**src/rtl/cpu_ctrl_pkg.sv**
```systemverilog
// Shared opcodes, write-data select codes and FSM states
// for the control sequencer and its return stack.
package cpu_ctrl_pkg;

  localparam logic [3:0] OP_SYS  = 4'h0;
  localparam logic [3:0] OP_LI   = 4'h1;
  localparam logic [3:0] OP_JMP  = 4'h2;
  localparam logic [3:0] OP_JZ   = 4'h3;
  localparam logic [3:0] OP_JNZ  = 4'h4;
  localparam logic [3:0] OP_CALL = 4'h5;
  localparam logic [3:0] OP_RET  = 4'h6;
  localparam logic [3:0] OP_IN   = 4'h7;

  localparam logic [15:0] HALT_WORD = 16'h0FFF;

  localparam logic [1:0] WD_ALU = 2'b00;
  localparam logic [1:0] WD_IMM = 2'b01;
  localparam logic [1:0] WD_IO  = 2'b10;

  typedef enum logic [1:0] {
    ST_RUN,
    ST_WAIT_IO,
    ST_HALT
  } state_t;

endpackage

```
**src/rtl/return_stack.sv**
```systemverilog
// LIFO of return addresses; the pointer saturates instead of wrapping,
// so callers must gate push with full and pop with empty.
module return_stack #(
  parameter int DEPTH = 4,
  parameter int W     = 10
) (
  input  logic         clk,
  input  logic         reset,
  input  logic         push,
  input  logic         pop,
  input  logic [W-1:0] data,
  output logic [W-1:0] top,
  output logic         full,
  output logic         empty
);

  localparam int AW = $clog2(DEPTH);

  logic [AW:0]   sp;
  logic [W-1:0]  mem [DEPTH];
  logic [AW-1:0] wr_idx;
  logic [AW-1:0] rd_idx;

  assign wr_idx = sp[AW-1:0];
  assign rd_idx = wr_idx - 1'b1;
  assign full   = (sp == (AW+1)'(DEPTH));
  assign empty  = (sp == '0);
  assign top    = mem[rd_idx];

  always_ff @(posedge clk) begin
    if (reset) begin
      sp <= '0;
    end else if (push && !full) begin
      sp <= sp + 1'b1;
    end else if (pop && !empty) begin
      sp <= sp - 1'b1;
    end
  end

  always_ff @(posedge clk) begin
    if (!reset && push && !full) begin
      mem[wr_idx] <= data;
    end
  end

endmodule

```
**src/rtl/control_sequencer.sv**
```systemverilog
// PC, zero flag, return stack and instruction decode for
// the 16-bit ALU/regfile datapath, with IO stall and timeout.
module control_sequencer
  import cpu_ctrl_pkg::*;
#(
  parameter int PC_W        = 10,
  parameter int STACK_DEPTH = 4,
  parameter int IO_TIMEOUT  = 16
) (
  input  logic            clk,
  input  logic            reset,
  input  logic [15:0]     instr,
  input  logic            zero,
  input  logic            io_ready,
  output logic [PC_W-1:0] pc,
  output logic [2:0]      op_alu,
  output logic [3:0]      ra1,
  output logic [3:0]      ra2,
  output logic [3:0]      wa,
  output logic            we3,
  output logic [1:0]      wd_sel,
  output logic [7:0]      imm,
  output logic            io_req,
  output logic [1:0]      io_port,
  output logic            halted,
  output logic            stack_err,
  output logic            io_err
);

  localparam int CW = $clog2(IO_TIMEOUT + 1);

  state_t          state;
  logic            zflag;
  logic [CW-1:0]   cnt;
  logic [3:0]      opc;
  logic            is_alu, is_li, is_jmp, is_jz, is_jnz;
  logic            is_call, is_ret, is_in, is_halt;
  logic            run, active, push, pop, full, empty;
  logic [PC_W-1:0] pc_inc, tgt, top;

  assign opc     = instr[15:12];
  assign is_alu  = instr[15];
  assign is_li   = (opc == OP_LI);
  assign is_jmp  = (opc == OP_JMP);
  assign is_jz   = (opc == OP_JZ);
  assign is_jnz  = (opc == OP_JNZ);
  assign is_call = (opc == OP_CALL);
  assign is_ret  = (opc == OP_RET);
  assign is_in   = (opc == OP_IN);
  assign is_halt = (instr == HALT_WORD);

  assign pc_inc = pc + 1'b1;
  assign tgt    = instr[PC_W-1:0];
  assign run    = !reset && (state == ST_RUN);
  assign active = !reset && (state != ST_HALT);
  assign push   = run && is_call && !full;
  assign pop    = run && is_ret && !empty;

  return_stack #(
    .DEPTH (STACK_DEPTH),
    .W     (PC_W)
  ) u_stack (
    .clk   (clk),
    .reset (reset),
    .push  (push),
    .pop   (pop),
    .data  (pc_inc),
    .top   (top),
    .full  (full),
    .empty (empty)
  );

  // WAIT_IO keeps decoding the held IN word since pc is frozen there
  always_comb begin
    op_alu  = instr[14:12];
    ra1     = instr[11:8];
    ra2     = instr[7:4];
    wa      = instr[3:0];
    imm     = instr[11:4];
    io_port = instr[5:4];
    we3     = 1'b0;
    wd_sel  = WD_ALU;
    io_req  = 1'b0;
    if (active) begin
      unique case (1'b1)
        is_alu: we3 = 1'b1;
        is_li: begin
          we3    = 1'b1;
          wd_sel = WD_IMM;
        end
        is_in: begin
          io_req = 1'b1;
          we3    = io_ready;
          wd_sel = WD_IO;
        end
        default: ;
      endcase
    end
  end

  always_ff @(posedge clk) begin
    if (reset) begin
      state     <= ST_RUN;
      pc        <= '0;
      zflag     <= 1'b0;
      cnt       <= '0;
      halted    <= 1'b0;
      stack_err <= 1'b0;
      io_err    <= 1'b0;
    end else begin
      unique case (state)
        ST_RUN: begin
          unique case (1'b1)
            is_halt: begin
              state  <= ST_HALT;
              halted <= 1'b1;
            end
            is_alu: begin
              zflag <= zero;
              pc    <= pc_inc;
            end
            is_jmp: pc <= tgt;
            is_jz:  pc <= zflag ? tgt : pc_inc;
            is_jnz: pc <= zflag ? pc_inc : tgt;
            is_call: begin
              pc <= full ? pc_inc : tgt;
              if (full) stack_err <= 1'b1;
            end
            is_ret: begin
              pc <= empty ? pc_inc : top;
              if (empty) stack_err <= 1'b1;
            end
            is_in: begin
              if (io_ready) begin
                pc <= pc_inc;
              end else begin
                state <= ST_WAIT_IO;
                cnt   <= CW'(1);
              end
            end
            default: pc <= pc_inc;
          endcase
        end
        ST_WAIT_IO: begin
          if (io_ready) begin
            pc    <= pc_inc;
            state <= ST_RUN;
            cnt   <= '0;
          end else if (cnt == CW'(IO_TIMEOUT - 1)) begin
            // this cycle is the IO_TIMEOUT-th with io_req high
            io_err <= 1'b1;
            pc     <= pc_inc;
            state  <= ST_RUN;
            cnt    <= '0;
          end else begin
            cnt <= cnt + 1'b1;
          end
        end
        ST_HALT: ;
        default: state <= ST_RUN;
      endcase
    end
  end

endmodule

```
**config.mk**
```make
export PLATFORM = asap7
export DESIGN_NAME = control_sequencer
export DESIGN_NICKNAME = d
export VERILOG_FILES = /design/src/rtl/cpu_ctrl_pkg.sv /design/src/rtl/return_stack.sv /design/src/rtl/control_sequencer.sv
export SDC_FILE = /design/constraint.sdc
export NUM_CORES = 1
export LEC_CHECK = 0
export BUFFER_PORTS_ARGS = -buffer_cell BUFx2_ASAP7_75t_R
export CAP_MARGIN = 5
export CORE_MARGIN = 1
export CORE_UTILIZATION = 50
export CORNER = BC
export CTS_CLUSTER_SIZE = 20
export DETAILED_ROUTE_END_ITERATION = 7
export MAX_ROUTING_LAYER = M5
export PLACE_DENSITY_LB_ADDON = 0.25
export SYNTH_ARGS = -nofsm -noshare
export SYNTH_HDL_FRONTEND = slang
export SYNTH_HIERARCHICAL = 1
export SYNTH_MINIMUM_KEEP_SIZE = 0
export SYNTH_SLANG_ARGS = --single-unit
```
**constraint.sdc**
```tcl
# times in ps, capacitances in fF
create_clock -name clk -period 260 [get_ports clk]
set_input_delay 52 -clock clk [delete_from_list [all_inputs] [get_ports clk]]
set_output_delay 52 -clock clk [all_outputs]
set_load 1 [all_outputs]
```
==> run summary <==
The run finished with clean final reports. The final setup skew was 2.78 ps; the cell depth of the worst min-delay path was 3. The number of antenna diodes in the final layout is 0.

Clock tree synthesis inserted a total of 9 buffers. The max-slew headroom at the worst pin was 0.707; the total power divided by cell area was 13800 mW/mm^2. The filler cells instantiated in the layout total 580. In the final timing run, aggregate negative setup slack is 0 ps.

Compared with the post-synthesis result, the final layout area differs by 8.57%. For the worst setup path, the data required time is 300 ps. The via count of the first global-routing pass came out at 4087. The first global-routing pass estimated 2010 um of wire. The HPWL reported at the end of detailed placement was 919 um. The tools report the sequential group share of total power as 0.459.

The weighted congestion at the end of routability-driven global placement is 0.599, and the total via count after detailed routing is 4516. Internal power comes to 0.641 mW. In the routed layout, each cell is associated on average with a via count of 7.59. The logs give 57.0 um^2 for the synthesized cell area and 0.410 for the clock network fraction of design power. The fraction of the cycle the final worst path needs is 0.932. The iteration-0 DRC count of the detailed router is 140. For the M2 routed wirelength after detailed routing, the log shows 506 um. The tools report the achievable frequency as 4130 MHz. Setup repair after global routing left no endpoint under its margin.

After technology mapping, the gate count stands at 485. For the number of clock sinks, the log shows 64. Setup slack on the worst reg-to-reg path comes out at 18 ps. The nature of the critical path startpoint was a flip-flop. For the worst-skew pair, the clock arrives at the later sink with an insertion delay of 47 ps. For the DRC violation count after routing, the log shows 0. Summed over all nets, wire length on M3 after detailed routing comes to 609 um. The area of the core was 112 um^2. Synthesis inferred 64 register bits. Type of the worst setup path: flip-flop to flip-flop.

Wire segments on M4 add up to 135 um in the final route. The final max-slew violation count is 0, and the number of buffers inserted by hold repair at cts is 0. For the total nets after synthesis, the log shows 505. For the worst setup path, the data arrival time is 282 ps. The switching power total came out at 0.214 mW. Across the run, the number of max-cap violations was 0.

VDD sags by at most 7.64 mV. The maximum fanout count along the critical path came out at 35. The part of the total power dissipated in combinational logic came out at 0.131.

The synthesis warning total is 33, and the worst slack on hold paths is 38.3 ps. The floorplan step defined a die boundary enclosing 161 um^2. Entering global routing, the biggest net connects 68 pins. The depth of the worst register-to-register path works out to 7.

The final global-route overflow total was 0. The final layout contains 532 nets. The logs give 0.509 for the starting density of the core and 3 for the number of levels the H-tree was split into. The root buffer selected by CTS was BUFx4.

The share of the yosys chip area belonging to registers is 0.327, and the fraction of final layout cells sized beyond drive strength 1 is 0.364. Post-CTS repair changed the size of 0 cells. From bottom edge to top edge, the die measures 12.7 um. The number of cell rows came out at 39. Port buffering added 61 buffers. The count of nets left with antenna violations once routing finished came out at 0.

The top-level port count is 62, and the total iterations of the first detailed-routing run is 4. The switching share of total power was 0.251; the post-detailed-routing wire length was 1280 um. The worst hold path belongs to the class input pin to flip-flop.

The kind of end point of the critical path was a flip-flop. Post-CTS timing repair inserted 0 buffers for setup. At the pin with the least slew margin, the transition time is 93.9 ps. The clock period minus worst slack is 242 ps.

The completed layout was analyzed and its total power is 0.855 mW. The tools report the leakage power of the design as 41.9 nW. Measured along the x axis, the die boundary spans 12.7 um. Setup violations remaining at the end of the flow were counted as 0. TritonCTS built the clock tree. The clock transition at the registers of the reported paths was 17 ps. The synthesized area per cell was 0.118 um^2. In this run the deepest clock path goes through 2 buffers.

Dividing the detail-routed wire length by the instance count gives 2.14 um. The number of distinct library cells after synthesis came out at 38. The logs give 0.126 for the total routing resource utilization after global routing and 0 for the hold violation count in the final report.
[sequential cells by signal, indices dropped and copies added (netlist names)]
signal	cells
pc	10
u_stack/mem	40
stack_err	1
io_err	1
zflag	1
state	2
halted	1
u_stack/sp	3
cnt	5
[cell usage after synthesis]
cell / count / area share
INVx4: 1 / 0.0015
DFFHQNx1: 64 / 0.33
OA21x2: 26 / 0.047
XOR2x2: 1 / 0.0028
INVx1: 74 / 0.057
AND4x2: 1 / 0.0020
OR2x2: 2 / 0.0031
BUFx4f: 1 / 0.0020
AND5x1: 23 / 0.047
OAI21x1: 1 / 0.0020
AND2x2: 11 / 0.017
AO22x1: 10 / 0.023
AO21x2: 17 / 0.030
AO221x1: 4 / 0.010
AOI211x1: 1 / 0.0031
NOR2x1: 19 / 0.029
INVx2: 1 / 0.0010
AND3x1: 14 / 0.021
BUFx6f: 9 / 0.023
NAND2x1: 20 / 0.031
BUFx2: 39 / 0.050
AO21x1: 48 / 0.074
XNOR2x2: 7 / 0.020
OR4x2: 1 / 0.0020
AND4x1: 15 / 0.027
BUFx3: 11 / 0.017
AND3x2: 2 / 0.0036
INVx3: 2 / 0.0026
AOI21x1: 2 / 0.0041
OA31x2: 1 / 0.0038
OR3x2: 2 / 0.0036
BUFx12f: 2 / 0.0092
OR4x1: 5 / 0.0089
AO32x1: 12 / 0.025
OR3x1: 7 / 0.011
OR5x1: 11 / 0.023
OA211x2: 17 / 0.035
NOR2x2: 1 / 0.0026
[worst paths after layout]
path | start | to
worst max-delay path | u_stack/sp[2]$_SDFFE_PP0P_ | u_stack/mem[3][7]$_DFFE_PP_
worst min-delay path | zero | zflag$_SDFFE_PP0P_
worst max register to register | u_stack/sp[2]$_SDFFE_PP0P_ | u_stack/mem[3][7]$_DFFE_PP_
worst min register to register | u_stack/mem[2][1]$_DFFE_PP_ | u_stack/mem[2][1]$_DFFE_PP_
[kinds of logic after synthesis]
logic type	Yosys count	share of synthesized area
AO/OA/AOI/OAI	139	0.256
XOR/XNOR	8	0.0225
buffers and inverters	140	0.163
flip-flops	64	0.327
AND/OR/NAND/NOR	134	0.231
[power by group through the flow]
stage | clock (mW) | combinational [mW] | sequential (mW)
final | 0.351 | 0.112 | 0.392
after global routing | 0.364 | 0.117 | 0.392
after CTS | 0.352 | 0.112 | 0.393
after detailed placement | 0 | 0.111 | 0.406
after global placement | 0 | 0.111 | 0.406
after floorplan | 0 | 0.0874 | 0.407
[per-layer routing]
metal | share of wire | track usage | vias to the layer above
M1 | - | - | 1743
M3 | 0.48 | 0.191 | 313
M4 | 0.11 | 0.0285 | 34
M6 | 0 | - | 0
M2 | 0.40 | 0.229 | 2426
M7 | 0 | - | -
M5 | 0.017 | 0.0213 | 0
[worst max-delay path: stages (launching register included)]
cell	delay, ps
DFFHQNx1	48
INVx1	19
AND3x1	18
INVx1	8
AND5x1	38
BUFx6f	24
AND4x2	44
OA21x2	21
[cells in the final DEF (no fill, tap or decap), drive strengths merged]
master,count
OR3,9
OAI21,1
AO21,65
AND5,23
BUF,92
OA31,1
DFFHQN,64
OR5,11
AO32,12
OA211,17
XOR2,1
AND4,16
AOI21,2
AND2,11
OA21,26
AO22,10
AO221,4
OR4,6
OR2,2
AND3,16
NOR2,20
INV,80
NAND2,20
XNOR2,7
AOI211,1
[per-stage QoR]
stage / cell area (um^2) / worst slack, ps / cells / utilization
2_1_floorplan: 57.0 / 14.5 / 485 / -
3_3_place_gp: 59.7 / 12.5 / 579 / 0.533
3_5_place_dp: 59.7 / 10.4 / 579 / 0.533
4_1_cts: 61.9 / 27.7 / 595 / 0.553
5_1_grt: 61.9 / 13.5 / 595 / 0.553
6_report: 61.9 / 17.7 / 595 / 0.553
[layout make-up]
| cell class | instances | area [um^2] | area share |
|---|---|---|---|
| multi-input cells | 281 | 29.1 | 0.470 |
| flip-flops and latches | 64 | 18.7 | 0.302 |
| repair buffers | 78 | 6.17 | 0.0996 |
| inverters | 78 | 3.53 | 0.0570 |
| well taps | 78 | 2.27 | 0.0367 |
| clock buffers | 14 | 2.01 | 0.0325 |
| clock inverters | 2 | 0.175 | 0.00283 |
(Power assumes the default switching activity.)
